--- src/rtl/noc_params.sv ---
// NoC-wide constants and flit format shared by network interfaces and routers.
package noc_params;

    localparam int VC_NUM            = 2;
    localparam int VC_SIZE           = $clog2(VC_NUM);
    localparam int FLIT_X_W          = 2;
    localparam int FLIT_Y_W          = 2;
    localparam int FLIT_DATA_SIZE    = 16;
    localparam int HEAD_PAYLOAD_SIZE = FLIT_DATA_SIZE - FLIT_X_W - FLIT_Y_W;

    typedef enum logic [2:0] {
        HEAD     = 3'd0,
        BODY     = 3'd1,
        TAIL     = 3'd2,
        HEADTAIL = 3'd3
    } flit_label_t;

    // Head flits spend part of the payload field on the destination coordinates.
    typedef struct packed {
        flit_label_t              flit_label;
        logic [VC_SIZE-1:0]       vc_id;
        union packed {
            struct packed {
                logic [FLIT_X_W-1:0]          x_dest;
                logic [FLIT_Y_W-1:0]          y_dest;
                logic [HEAD_PAYLOAD_SIZE-1:0] head_pl;
            } head_data;
            logic [FLIT_DATA_SIZE-1:0] bt_pl;
        } data;
    } flit_t;

endpackage

--- src/rtl/credit_counter.sv ---
// Downstream buffer credit tracker for one virtual channel.
module credit_counter #(
    parameter int  BUFFER_SIZE = 8,
    localparam int CNT_W       = $clog2(BUFFER_SIZE + 1)
) (
    input  logic             clk,
    input  logic             rst,
    input  logic             inc_i,
    input  logic             dec_i,
    output logic [CNT_W-1:0] count_o,
    output logic             avail_o,
    output logic             err_o
);

    logic [CNT_W-1:0] count_q;
    logic             err_q;
    logic             full;

    assign full = (count_q == CNT_W'(BUFFER_SIZE));

    // A returned credit on a full counter means the downstream over-reported space.
    always_ff @(posedge clk or negedge rst) begin
        if (!rst) begin
            count_q <= CNT_W'(BUFFER_SIZE);
            err_q   <= 1'b0;
        end else begin
            err_q <= inc_i && !dec_i && full;
            case ({inc_i, dec_i})
                2'b10:   if (!full) count_q <= count_q + CNT_W'(1);
                2'b01:   if (count_q != '0) count_q <= count_q - CNT_W'(1);
                default: count_q <= count_q;
            endcase
        end
    end

    assign count_o = count_q;
    assign avail_o = (count_q != '0);
    assign err_o   = err_q;

endmodule

--- src/rtl/ni_packetizer.sv ---
// Network-interface packetizer: turns a packet request plus payload words into
// HEAD/BODY/TAIL flits for the router local port, gated by per-VC credits.
module ni_packetizer
    import noc_params::*;
#(
    parameter int  MESH_SIZE_X      = 4,
    parameter int  MESH_SIZE_Y      = 4,
    parameter int  BUFFER_SIZE      = 8,
    parameter int  MAX_PKT_LEN      = 8,
    localparam int DEST_ADDR_SIZE_X = $clog2(MESH_SIZE_X),
    localparam int DEST_ADDR_SIZE_Y = $clog2(MESH_SIZE_Y),
    localparam int LEN_W            = $clog2(MAX_PKT_LEN + 1)
) (
    input  logic                        clk,
    input  logic                        rst,
    input  logic                        req_valid_i,
    output logic                        req_ready_o,
    input  logic [DEST_ADDR_SIZE_X-1:0] req_x_dest_i,
    input  logic [DEST_ADDR_SIZE_Y-1:0] req_y_dest_i,
    input  logic [VC_SIZE-1:0]          req_vc_i,
    input  logic [LEN_W-1:0]            req_len_i,
    input  logic                        data_valid_i,
    output logic                        data_ready_o,
    input  logic [FLIT_DATA_SIZE-1:0]   data_i,
    output flit_t                       flit_o,
    output logic                        flit_valid_o,
    input  logic                        credit_valid_i,
    input  logic [VC_SIZE-1:0]          credit_vc_i,
    output logic                        busy_o,
    output logic                        credit_err_o,
    output logic [1:0]                  state_dbg_o
);

    localparam int CNT_W = $clog2(BUFFER_SIZE + 1);

    typedef enum logic [1:0] {S_IDLE, S_HEAD, S_BODY} state_t;

    // Handshakes: a request transfers on a cycle where req_valid_i and
    // req_ready_o are both high; a payload word transfers (and its flit is
    // sent) on a cycle where data_valid_i and data_ready_o are both high.
    state_t                      state_q, state_d;
    logic [DEST_ADDR_SIZE_X-1:0] x_q;
    logic [DEST_ADDR_SIZE_Y-1:0] y_q;
    logic [VC_SIZE-1:0]          vc_q;
    logic [LEN_W-1:0]            len_q, cnt_q, cnt_next;
    logic                        send, last;
    flit_t                       flit_d, flit_q;
    logic                        flit_valid_q;

    logic [VC_NUM-1:0]            has_credit, inc, dec, err;
    logic [VC_NUM-1:0][CNT_W-1:0] credit_cnt;

    // The flit being sent is the last one when it brings the count up to len.
    assign cnt_next = cnt_q + LEN_W'(1);
    assign last     = (cnt_next == len_q);

    always_ff @(posedge clk or negedge rst) begin
        if (!rst) state_q <= S_IDLE;
        else      state_q <= state_d;
    end

    always_comb begin
        state_d = state_q;
        case (state_q)
            S_IDLE:  if (req_valid_i) state_d = S_HEAD;
            S_HEAD:  if (send) state_d = last ? S_IDLE : S_BODY;
            S_BODY:  if (send && last) state_d = S_IDLE;
            default: state_d = S_IDLE;
        endcase
    end

    always_comb begin
        req_ready_o  = (state_q == S_IDLE);
        busy_o       = (state_q != S_IDLE);
        send         = (state_q != S_IDLE) && data_valid_i && has_credit[vc_q];
        data_ready_o = send;
        flit_d       = '0;
        flit_d.vc_id = vc_q;
        if (state_q == S_HEAD) begin
            flit_d.flit_label             = last ? HEADTAIL : HEAD;
            flit_d.data.head_data.x_dest  = FLIT_X_W'(x_q);
            flit_d.data.head_data.y_dest  = FLIT_Y_W'(y_q);
            flit_d.data.head_data.head_pl = data_i[HEAD_PAYLOAD_SIZE-1:0];
        end else begin
            flit_d.flit_label  = last ? TAIL : BODY;
            flit_d.data.bt_pl  = data_i;
        end
    end

    always_ff @(posedge clk or negedge rst) begin
        if (!rst) begin
            x_q          <= '0;
            y_q          <= '0;
            vc_q         <= '0;
            len_q        <= '0;
            cnt_q        <= '0;
            flit_q       <= '0;
            flit_valid_q <= 1'b0;
        end else begin
            flit_valid_q <= send;
            if (send) begin
                flit_q <= flit_d;
                cnt_q  <= cnt_next;
            end
            if (req_valid_i && req_ready_o) begin
                x_q   <= req_x_dest_i;
                y_q   <= req_y_dest_i;
                vc_q  <= req_vc_i;
                len_q <= (req_len_i == '0) ? LEN_W'(1) : req_len_i;
                cnt_q <= '0;
            end
        end
    end

    for (genvar v = 0; v < VC_NUM; v++) begin : g_vc
        assign dec[v] = send && (vc_q == VC_SIZE'(v));
        assign inc[v] = credit_valid_i && (credit_vc_i == VC_SIZE'(v));

        credit_counter #(.BUFFER_SIZE(BUFFER_SIZE)) u_credit (
            .clk     (clk),
            .rst     (rst),
            .inc_i   (inc[v]),
            .dec_i   (dec[v]),
            .count_o (credit_cnt[v]),
            .avail_o (has_credit[v]),
            .err_o   (err[v])
        );
    end

    assign flit_o       = flit_q;
    assign flit_valid_o = flit_valid_q;
    assign credit_err_o = |err;
    assign state_dbg_o  = state_q;

endmodule

--- config.mk ---
export PLATFORM = asap7
export DESIGN_NAME = ni_packetizer
export DESIGN_NICKNAME = d
export VERILOG_FILES = /design/src/rtl/noc_params.sv /design/src/rtl/credit_counter.sv /design/src/rtl/ni_packetizer.sv
export SDC_FILE = /design/constraint.sdc
export NUM_CORES = 1
export LEC_CHECK = 0
export ABC_AREA = 1
export BUFFER_PORTS_ARGS = -buffer_cell BUFx4_ASAP7_75t_R
export CORE_ASPECT_RATIO = 1.5
export CORE_UTILIZATION = 35
export CORNER = TC
export CTS_BUF_LIST = BUFx4_ASAP7_75t_R BUFx8_ASAP7_75t_R
export DETAILED_ROUTE_END_ITERATION = 16
export MAX_ROUTING_LAYER = M5
export SYNTH_ARGS = -nofsm -noshare
export SYNTH_HDL_FRONTEND = slang
export SYNTH_SLANG_ARGS = --single-unit
--- constraint.sdc ---
# times in ps, capacitances in fF
create_clock -name clk -period 440 [get_ports clk]
set_input_delay 44 -clock clk [delete_from_list [all_inputs] [get_ports clk]]
set_output_delay 44 -clock clk [all_outputs]
set_load 1 [all_outputs]
# Word level (Yosys, flattened, before mapping)

Cells that the tools add are included.

Input bits: 31
Output and inout bits: 27
Bits in registers: 46

Bitwise logic cells: 2
Reductions and logical operators: 26
Mux-type cells: 20
$add $sub $neg: 5
Eq/ne operators: 16
Magnitude comparators: 1

Operator list:

| kind                  | count |
|---|---|
| $mux W4               | 7 |
| $mux W16              | 1 |
| $pmux W4 S2           | 2 |
| $mux W2               | 7 |
| $add A4 B1 Y4 const B | 3 |
| $logic_and A1 B1 Y1   | 12 |
| $ne A2 B2 Y1 const B  | 5 |
| $reduce_and A3 Y1     | 3 |
| $eq A4 B4 Y1 const B  | 2 |
| $reduce_bool A2 Y1    | 4 |
| $reduce_bool A4 Y1    | 2 |
| $sub A4 B1 Y4 const B | 2 |
| $eq A2 B1 Y1 const B  | 3 |
| $eq A2 B2 Y1 const B  | 3 |
| $pmux W2 S3           | 1 |
| $eq A4 B4 Y1          | 1 |
| $logic_not A4 Y1      | 1 |
| $ne A2 B1 Y1 const B  | 2 |
| $logic_not A1 Y1      | 2 |
| $logic_not A2 Y1      | 1 |
| $lt A1 B2 Y1 const B  | 1 |
| $mux W1               | 2 |
| $not A1 Y1            | 2 |
| $reduce_or A2 Y1      | 1 |

# Longest topological paths before layout

Gate-level depths: netlist (run 1).

Depth after elaboration: 8
Mapped depth: 12
Mapped depth without buffers: 12

# Cells and area by module

Synthesis (run 1) repeated with hierarchy kept, for this count alone.

Cells, all modules: 301
Area, all modules: 41.480 sq um

Modules (own cells, without submodules):

| module         | sequential area each (sq um) | cells an instance | instances | area each (sq um) |
|---|---|---|---|---|
| ni_packetizer  | 13.268                       | 209               | 1         | 28.475 |
| credit_counter | 1.895                        | 46                | 2         | 6.503 |

# Least setup slack after synthesis (run 1)

OpenSTA, ideal clock, no wires.

Path type: reg-to-reg
Start point: reg vc_q
End point: reg g_vc[1].u_credit.count_q[2]
Path buffers: 0
Slack: 111.6 ps
Clock period less this slack: 328.4 ps
Stages on the path, launching flop included: 11
Required time: 421.1 ps
Arrival: 309.6 ps
Setup time: 18.9 ps
Path through: DFFASRHQNx1 INVx2 OAI21x1 AOI21x1 NAND2x1 NOR2x2 FAx1 INVx1 AOI21x1 NOR2x1 XOR2x2

Longest elaborated chain between the ends: 7

Ends and longest elaborated chain:

| element                                                     | line                 | source |
|---|---|---|
| start, declared                                             | ni_packetizer.sv:44  | `logic [VC_SIZE-1:0] vc_q;` |
| start signal, assigned                                      | ni_packetizer.sv:108 | `vc_q <= req_vc_i;` |
| $mux W1 (not written as such) (2 in a row)                  | ni_packetizer.sv:75  | `send = (state_q != S_IDLE) && data_valid_i && has_credit[vc_q];` |
| $logic_and A1 B1 Y1                                         | ni_packetizer.sv:75  |  |
| $logic_and A1 B1 Y1 *                                       | ni_packetizer.sv:116 | `assign dec[v] = send && (vc_q == VC_SIZE'(v));` |
| $eq A2 B1 Y1 / $eq A2 B2 Y1 (equally long branches)         | credit_counter.sv:28 | `case ({inc_i, dec_i})` |
| $ne A2 B1 Y1 (no source line), or another cell as far along | --                   |  |
| $reduce_and A3 Y1 (no source line)                          | --                   |  |
| end signal, assigned                                        | credit_counter.sv:29 | `2'b10: if (!full) count_q <= count_q + CNT_W'(1);` |
| end signal, assigned                                        | credit_counter.sv:30 | `2'b01: if (count_q != '0) count_q <= count_q - CNT_W'(1);` |
| end signal, assigned                                        | credit_counter.sv:31 | `default: count_q <= count_q;` |
| end, declared                                               | credit_counter.sv:15 | `logic [CNT_W-1:0] count_q;` |

Every way passes the cells marked *; elsewhere a longest branch is shown, timed or not. The select of a mux whose other input is x is not followed.
A chain may end at the register's enable or synchronous reset.

# Worst setup path in the final report (run 1)

Start point: reg vc_q
End point: out data_ready_o

Longest elaborated chain between the ends: 3

Ends and longest elaborated chain:

| element                                    | line                | source |
|---|---|---|
| $mux W1 (not written as such) (2 in a row) | ni_packetizer.sv:75 |  |
| $logic_and A1 B1 Y1                        | ni_packetizer.sv:75 |  |
| end, declared                              | ni_packetizer.sv:23 | `output logic data_ready_o,` |

Every way passes these cells. The select of a mux whose other input is x is not followed.

==> results.py, run 1 <==
metrics = {
    "worst_setup_path": {
        "reg2regPathDepth": 7,
        "reg2reg_to": "flit_o[13]",
        "setup.worst_path.start_class": "flop",
        "worst-path-stages": 5,
        "worstSetupEndpointType": "output port",
        "cpPeakStageDelay_ps": 82,
        "crit_start": "vc_q",
        "cp_num_buf_inv": 3,
        "critPathMaxFanout": 37,
        "crit_end": "data_ready_o",
        "path_cells": "INVx2 -> OAI21x1 -> AOI21x1 -> BUFx3 -> BUFx4",
        "cp_slowest_cell": "DFFASRHQNx1",
        "crit_type": "flop to output port",
        "reg2reg_slack_ps": 89,
        "r2r-start": "vc_q",
        "cp_top_family": "buffers and inverters",
        "crit_arrival_ps": 328,
        "cp_data_required_time_ps": 396,
    },
    "die": {
        "io-pin-count": 58,
        "die_w_microns": 10.35,
        "core_area_sq_um": 103.3,
        "num_rows": 46,
        "die_area_sq_um": 150.4,
        "start_util": 0.3546,
        "die_h_microns": 14.53,
    },
    "place": {
        "io_buffers": 56,
        "pre_cts_ws_ps": 95.35,
        "gp_congestion": 0.5251,
        "dp_hpwl_microns": 489.5,
    },
    "synthesis": {
        "yosysTopAreaCell": "DFFASRHQNx1",
        "synth_top_area_frac": 0.4658,
        "netlist_area_sq_um": 36.63,
        "yosysWarningCount": 1,
        "seq_area_frac_synth": 0.4658,
        "synth_area_per_cell_sq_um": 0.1356,
        "synthCells": 270,
        "synth_cell_types": 26,
        "synth_flop_cell": "DFFASRHQNx1",
        "ys_ff_latch": 45,
        "ys_top_cells_by_area": "DFFASRHQNx1 47%, NOR2x1 11%, AO21x1 7.9%, NAND2x1 6.4%, INVx1 6.1%",
        "async_reset_ff_frac": 1.000,
    },
    "cts": {
        "htree_levels": 2,
        "clkTransAtPathRegs_ps": 26,
        "cts_tree": "built",
        "clockRootBuffer": "BUFx4",
        "clk_latency_ps": 58,
        "post_cts_resized": 0,
        "cts.path.max_buffers": 2,
        "cts_setup_buffers": 0,
        "postCtsHoldBufs": 0,
        "cts-buffers-inserted": 5,
        "numClockSinks": 45,
    },
    "sta": {
        "rsz0062_at_grt": "no",
        "fin_crit_ps": 371.5,
        "fmax_mhz": 2691,
        "slew_viol_final": 0,
        "worst_slack_ps": 68.46,
        "tns_ps": 0,
        "slew_headroom": 0.6441,
        "tightest_slew_ps": 113.9,
        "finalCritPeriodShare": 0.8444,
        "hold_violations": 0,
        "clock_skew_ps": 4.254,
        "setup_viol": 0,
        "fin_hold_ws_ps": 3.583,
    },
    "finish": {
        "diodes": 0,
        "final_net_count": 402,
        "drive_above_1_share": 0.2331,
        "synthToLayoutAreaGrowth_pct": 28.42,
    },
    "global_routing": {
        "grt_pass1_wl_microns": 1069,
        "grt_max_degree": 46,
        "grt_pass1_vias": 2355,
        "grt_usage": 0.07096,
        "grt_overflow_total": 0,
    },
    "routing": {
        "drc": 0,
        "first_pass_iters": 2,
        "viasPerCell": 5.124,
        "dr.first_iter.drc_count": 34,
        "dr_total_vias": 2362,
        "totalWireLength_microns": 618,
        "wire_per_inst_microns": 1.341,
        "ant_nets": 0,
    },
    "power_and_ir_drop": {
        "vdd_ir_drop_max_mv": 2.743,
        "p_leak_nw": 29.37,
        "power-per-cell-area_nw_per_um2": 15070,
    },
    "status": {
        "status": "complete, no violations",
    },
    "run": {
        "cap_violations": 0,
    },
    "hold_path": {
        "hp-class": "input pin to async pin",
    },
}
layout make-up:
cell class                 count  area [sq um]
multi-input combinational    161         16.46
timing repair buffer          58         5.890
clock buffer                   5        0.5103
tie                           46         2.012
fill                         566         56.25
inverter                      52         2.289
sequential                    45         17.06
clock inverter                 2        0.1312
tap                           92         2.683
registers in the layout, indices dropped and copies added (netlist names):
name,cells
g_vc.u_credit.err_o,2
flit_valid_o,1
flit_o,19
y_q,2
x_q,2
len_q,4
vc_q,1
g_vc.u_credit.count_o,8
cnt_q,4
state_dbg_o,2
per-layer routing:
metal	track usage	vias up	routed length, microns
M6	-	0	0
M3	0.1103	98	309
M1	-	967	-
M4	0.01830	28	40
M7	-	-	0
M2	0.1171	1269	242
M5	0.02034	0	25
cell usage after synthesis (2+ instances only):
cell type     n
AND2x2        3
AOI21x1       7
XOR2x2       11
NOR2x1       46
NAND3x1       3
NAND2x1      27
INVx1        51
AND3x1        4
AO32x1        2
BUFx2        10
OAI21x1      13
FAx1          2
DFFASRHQNx1  45
AO21x1       33
XNOR2x2       2
where the power goes:
part / leakage [nW] / total, mW / internal [mW] / switching, mW
clock network: 0.725 / 0.0600 / 0.0222 / 0.0378
logic: 21.0 / 0.395 / 0.199 / 0.196
registers: 7.62 / 0.253 / 0.199 / 0.0542
worst reg2reg max path, stage delays in order (launching register included):
cell and delay, ps:
DFFASRHQNx1 82, INVx2 34, OAI21x1 20, AOI21x1 18, BUFx3 56, INVx1 85
NOR2x1 21, AO21x1 19
kinds of logic (layout without fill, tap and decap cells):
| kind of cell | Yosys count | count (layout) | synth area share |
|---|---|---|---|
| simple gates | 87 | 87 | 0.2189 |
| compound gates | 59 | 59 | 0.1624 |
| xor+xnor | 13 | 13 | 0.05693 |
| other cells | 2 | 46 | 0.002389 |
| buf+inv | 62 | 117 | 0.08240 |
| fa+ha+maj | 2 | 2 | 0.01115 |
| flops | 45 | 45 | 0.4658 |
cells in the final DEF (no fill, tap or decap), types with 2 or more instances in the layout:
cell	instances
BUFx4	61
INVx1	51
NOR2x1	46
DFFASRHQNx1	45
TIEHIx1	45
AO21x1	33
NAND2x1	27
OAI21x1	13
XOR2x2	11
AOI21x1	7
AND3x1	4
AND2x2	3
NAND3x1	3
INVx2	2
AO32x1	2
XNOR2x2	2
FAx1	2
BUFx3	2
worst min-delay path by stage:
stage / depth (start not counted) / start / slack, ps / end
2_1_floorplan: 0 / rst / 17 / g_vc[0].u_credit.count_o[3]
3_3_place_gp: 1 / rst / 70 / flit_o[3]
3_5_place_dp: 1 / rst / 70 / flit_o[3]
4_1_cts: 1 / rst / 5 / len_q[0]
5_1_grt: 1 / rst / 3 / flit_o[3]
6_report: 1 / rst / 4 / flit_o[3]
metrics by stage:
step                utilization  power, mW  area, sq um  cells
floorplan                     -     0.5653        38.55    314
global placement         0.4492     0.6526        46.39    454
detailed placement       0.4492     0.6565        46.39    454
CTS                      0.4554     0.7157        47.04    461
global route             0.4554     0.7437        47.04    461
finish                   0.4554     0.7087        47.04    461
(Power assumes the default switching activity.)
==> run 2, diff against run 1 <==
Clock period 440 ps to 366 ps, I/O delays scaled along.
==> results.py, run 2 (synthesis gave the netlist of run 1 again) <==
metrics = {
    "routing": {
        "m4WireLength_microns": 39,
        "dr_total_vias": 2333,
        "wl_m2_microns": 238,
        "ant_nets": 0,
        "drc": 0,
        "topRoutingLayerUsed": "M5",
        "totalWireLength_microns": 608,
        "first_pass_iters": 4,
        "dr_wl_m3_microns": 308,
        "viasPerCell": 5.039,
        "wire_per_inst_microns": 1.313,
        "dr.first_iter.drc_count": 37,
    },
    "worst_setup_path": {
        "cp_slowest_cell": "DFFASRHQNx1",
        "worstSetupEndpointType": "output port",
        "crit_arrival_ps": 307,
        "critPathMaxFanout": 37,
        "path_cells": "INVx2 -> OAI21x1 -> AOI21x1 -> BUFx6f -> BUFx4",
        "setup.worst_path.start_class": "flop",
        "crit_type": "flop to output port",
        "cpPeakStageDelay_ps": 83,
        "cp_data_required_time_ps": 329,
    },
    "global_routing": {
        "grt_usage": 0.06825,
        "grt_max_degree": 46,
        "grt_pass1_wl_microns": 1041,
        "grt_pass1_vias": 2324,
        "grt_overflow_total": 0,
    },
    "sta": {
        "slew_headroom": 0.6612,
        "fin_crit_ps": 344.0,
        "finalCritPeriodShare": 0.9399,
        "slew_viol_final": 0,
        "worst_slack_ps": 22.00,
        "fmax_mhz": 2907,
        "tns_ps": 0,
        "tightest_slew_ps": 108.4,
        "setup_viol": 0,
        "clock_skew_ps": 3.748,
        "rsz0062_at_grt": "no",
        "fin_hold_ws_ps": 5.004,
        "hold_violations": 0,
    },
    "die": {
        "io-pin-count": 58,
        "num_rows": 46,
        "die_h_microns": 14.53,
        "start_util": 0.3546,
        "core_area_sq_um": 103.3,
        "die_w_microns": 10.35,
        "die_area_sq_um": 150.4,
    },
    "finish": {
        "layout_commonest_cell": "BUFx4",
        "synthToLayoutAreaGrowth_pct": 29.02,
        "drive_above_1_share": 0.2372,
        "layout_common_cells": "62 x BUFx4, 51 x INVx1, 46 x NOR2x1",
        "final_net_count": 403,
        "diodes": 0,
        "fillers": 571,
        "fin_util": 0.4575,
        "largest_register_ffs": 19,
    },
    "power_and_ir_drop": {
        "p_leak_nw": 29.67,
        "power-per-cell-area_nw_per_um2": 18120,
        "vdd_ir_drop_max_mv": 2.948,
    },
    "cts": {
        "htree_levels": 2,
        "numClockSinks": 45,
        "cts.path.max_buffers": 2,
        "clkTransAtPathRegs_ps": 25,
        "cts_tree": "built",
        "cts-buffers-inserted": 5,
        "clockRootBuffer": "BUFx4",
        "clk_latency_ps": 57,
    },
    "place": {
        "gp_congestion": 0.5421,
        "io_buffers": 56,
        "dp_hpwl_microns": 477.8,
        "pre_cts_ws_ps": 35.37,
    },
    "hold_path": {
        "hp-class": "input pin to flop",
    },
    "status": {
        "status": "complete, no violations",
    },
    "run": {
        "cap_violations": 0,
    },
}
-- run 2: worst paths after layout --
check	startpoint	to	slack, ps	cells past startpoint
worst max-delay path	vc_q	data_ready_o	22	5
worst min-delay path	req_vc_i	vc_q	5	2
worst max register to register	vc_q	flit_o[14]	31	7
worst min register to register	flit_o[18]	flit_o[18]	69	2
max in group asynchronous	rst	g_vc[1].u_credit.count_o[3]	297	2
min in group asynchronous	rst	flit_o[3]	13	2
-- run 2: layout make-up --
class / instances / area [sq um] / share of cell area
repair buffers: 59 / 6.022 / 0.1274
multi-input cells: 161 / 16.46 / 0.3483
well taps: 92 / 2.683 / 0.05677
flip-flops and latches: 45 / 17.06 / 0.3610
tie cells: 46 / 2.012 / 0.04258
clock inverters: 2 / 0.1166 / 0.002468
inverters: 52 / 2.289 / 0.04844
clock buffers: 6 / 0.6124 / 0.01296
-- run 2: power by group --
| group | internal, mW | total (mW) | switching, mW |
|---|---|---|---|
| Clock | 0.0310 | 0.0759 | 0.0448 |
| Combinational | 0.241 | 0.476 | 0.235 |
| Sequential | 0.239 | 0.304 | 0.0649 |
-- run 2: critical path, delay by kind of cell (launching register included) --
kind	cells	cell delay [ps]
DFF	1	83
buffers and inverters	3	109
AOI/OAI and AO/OA	2	39
-- run 2: per-layer routing --
metal,up-vias,track usage
M4,25,0.01645
M3,100,0.1115
M5,0,0.01704
M7,-,-
M2,1238,0.1095
M1,970,-
M6,0,-
-- run 2: what timing repair did --
action	CTS	global route
setup buffers	0	0
resized for setup	0	0
hold endpoints to repair	22	0
hold buffers	1	0
setup endpoints to repair	0	0
-- run 2: per-stage QoR --
| step | total power, mW | std cells | area [sq um] |
|---|---|---|---|
| after detailed placement | 0.7889 | 454 | 46.45 |
| after floorplan | 0.6795 | 314 | 38.55 |
| after global placement | 0.7866 | 454 | 46.45 |
| after CTS | 0.8659 | 463 | 47.25 |
| final | 0.8561 | 463 | 47.25 |
| after global routing | 0.8980 | 463 | 47.25 |
==> run 3, diff against run 2 <==
Settings changed: RECOVER_POWER set to 25.
==> results.py, run 3 (synthesis gave the netlist of run 1 again) <==
metrics = {
    "routing": {
        "viasPerCell": 5.039,
        "dr_total_vias": 2333,
        "first_pass_iters": 4,
        "wire_per_inst_microns": 1.313,
        "dr.first_iter.drc_count": 37,
        "drc": 0,
        "ant_nets": 0,
        "totalWireLength_microns": 608,
    },
    "sta": {
        "fin_crit_ps": 344.0,
        "fin_hold_ws_ps": 5.004,
        "hold_violations": 0,
        "rsz0062_at_grt": "no",
        "worst_slack_ps": 22.00,
        "setup_viol": 0,
        "finalCritPeriodShare": 0.9399,
        "tns_ps": 0,
        "clock_skew_ps": 3.748,
        "fmax_mhz": 2907,
        "tightest_slew_ps": 198.5,
        "slew_viol_final": 0,
        "slew_headroom": 0.3797,
    },
    "global_routing": {
        "grt_max_degree": 46,
        "grt_overflow_total": 0,
        "top_usage_layer": "M3",
        "use_m4": 0.01645,
        "grtUsagem2": 0.1095,
        "grt_use_m3": 0.1115,
        "grt_pass1_wl_microns": 1041,
        "grt_usage": 0.06825,
        "grt_pass1_vias": 2324,
    },
    "worst_setup_path": {
        "cp_top_family": "buffers and inverters",
        "path_cells": "INVx2 -> OAI21x1 -> AOI21x1 -> BUFx6f -> BUFx4",
        "crit_arrival_ps": 307,
        "cp_slowest_cell": "DFFASRHQNx1",
        "r2r-start": "vc_q",
        "cp_num_buf_inv": 3,
        "setup.worst_path.start_class": "flop",
        "crit_type": "flop to output port",
        "worstSetupEndpointType": "output port",
        "reg2reg_slack_ps": 31,
        "crit_start": "vc_q",
        "reg2reg_to": "flit_o[14]",
        "reg2regPathDepth": 7,
        "crit_end": "data_ready_o",
        "cp_data_required_time_ps": 329,
        "worst-path-stages": 5,
        "cpPeakStageDelay_ps": 83,
        "critPathMaxFanout": 37,
    },
    "cts": {
        "clockRootBuffer": "BUFx4",
        "post_cts_resized": 0,
        "clkTransAtPathRegs_ps": 25,
        "cts_setup_buffers": 0,
        "numClockSinks": 45,
        "cts-buffers-inserted": 5,
        "clk_latency_ps": 57,
        "cts_tree": "built",
        "cts.path.max_buffers": 2,
        "postCtsHoldBufs": 1,
        "htree_levels": 2,
    },
    "hold_path": {
        "hp-class": "input pin to flop",
        "hold_path_startpoint": "req_vc_i",
    },
    "finish": {
        "largest_register_ffs": 19,
        "layout_commonest_cell": "BUFx4",
        "layout_common_cells": "61 x BUFx4, 51 x INVx1, 46 x NOR2x1",
        "fin_area_sq_um": 47.22,
        "fin_util": 0.4572,
        "diodes": 0,
        "synthToLayoutAreaGrowth_pct": 28.94,
        "drive_above_1_share": 0.2372,
        "final_net_count": 403,
    },
    "power_and_ir_drop": {
        "p_leak_nw": 29.62,
        "power-per-cell-area_nw_per_um2": 18130,
        "vdd_ir_drop_max_mv": 2.948,
    },
    "die": {
        "die_w_microns": 10.35,
        "io-pin-count": 58,
        "num_rows": 46,
        "die_area_sq_um": 150.4,
        "core_area_sq_um": 103.3,
        "die_h_microns": 14.53,
        "start_util": 0.3546,
    },
    "place": {
        "pre_cts_ws_ps": 35.37,
        "io_buffers": 56,
        "gp_congestion": 0.5421,
        "place_area_sq_um": 46.45,
        "dp_hpwl_microns": 477.8,
    },
    "status": {
        "status": "complete, no violations",
    },
    "run": {
        "cap_violations": 0,
    },
}
run 3: worst min-delay path by stage:
stage                                              to  slack (ps)  depth (start not counted)
after floorplan           g_vc[0].u_credit.count_o[3]          10                          0
after global routing                        flit_o[7]           2                          2
after CTS                                        vc_q           3                          2
final                                            vc_q           5                          2
after detailed placement                    flit_o[1]          63                          1
after global placement                      flit_o[3]          63                          1
run 3: through the flow:
stage | std cells | total power [mW]
after floorplan | 314 | 0.6795
after detailed placement | 454 | 0.7889
after global placement | 454 | 0.7866
after CTS | 463 | 0.8659
final | 463 | 0.8561
after global routing | 463 | 0.8980
run 3: area by class of cell:
class | instances | area, sq um
clock buffers | 6 | 0.6124
inverters | 52 | 2.289
multi-input cells | 161 | 16.46
flip-flops and latches | 45 | 17.06
tie cells | 46 | 2.012
well taps | 92 | 2.683
fillers | 572 | 56.06
clock inverters | 2 | 0.1166
repair buffers | 59 | 5.992
run 3: per-layer routing:
layer	wire length, microns	share of wire
M7	0	0
M6	0	0
M5	23	0.038
M4	39	0.064
M3	308	0.51
M2	238	0.39
run 3: worst register-to-register path, stage by stage, from the launching register on:
cell         delay, ps
DFFASRHQNx1         83
INVx2               34
OAI21x1             20
AOI21x1             20
BUFx6f              31
INVx1               90
NOR2x1              21
AO21x1              19
run 3: power breakdown:
part	switching (mW)	internal, mW	total [mW]
Combinational	0.235	0.241	0.476
Sequential	0.0649	0.239	0.304
Clock	0.0448	0.0310	0.0759
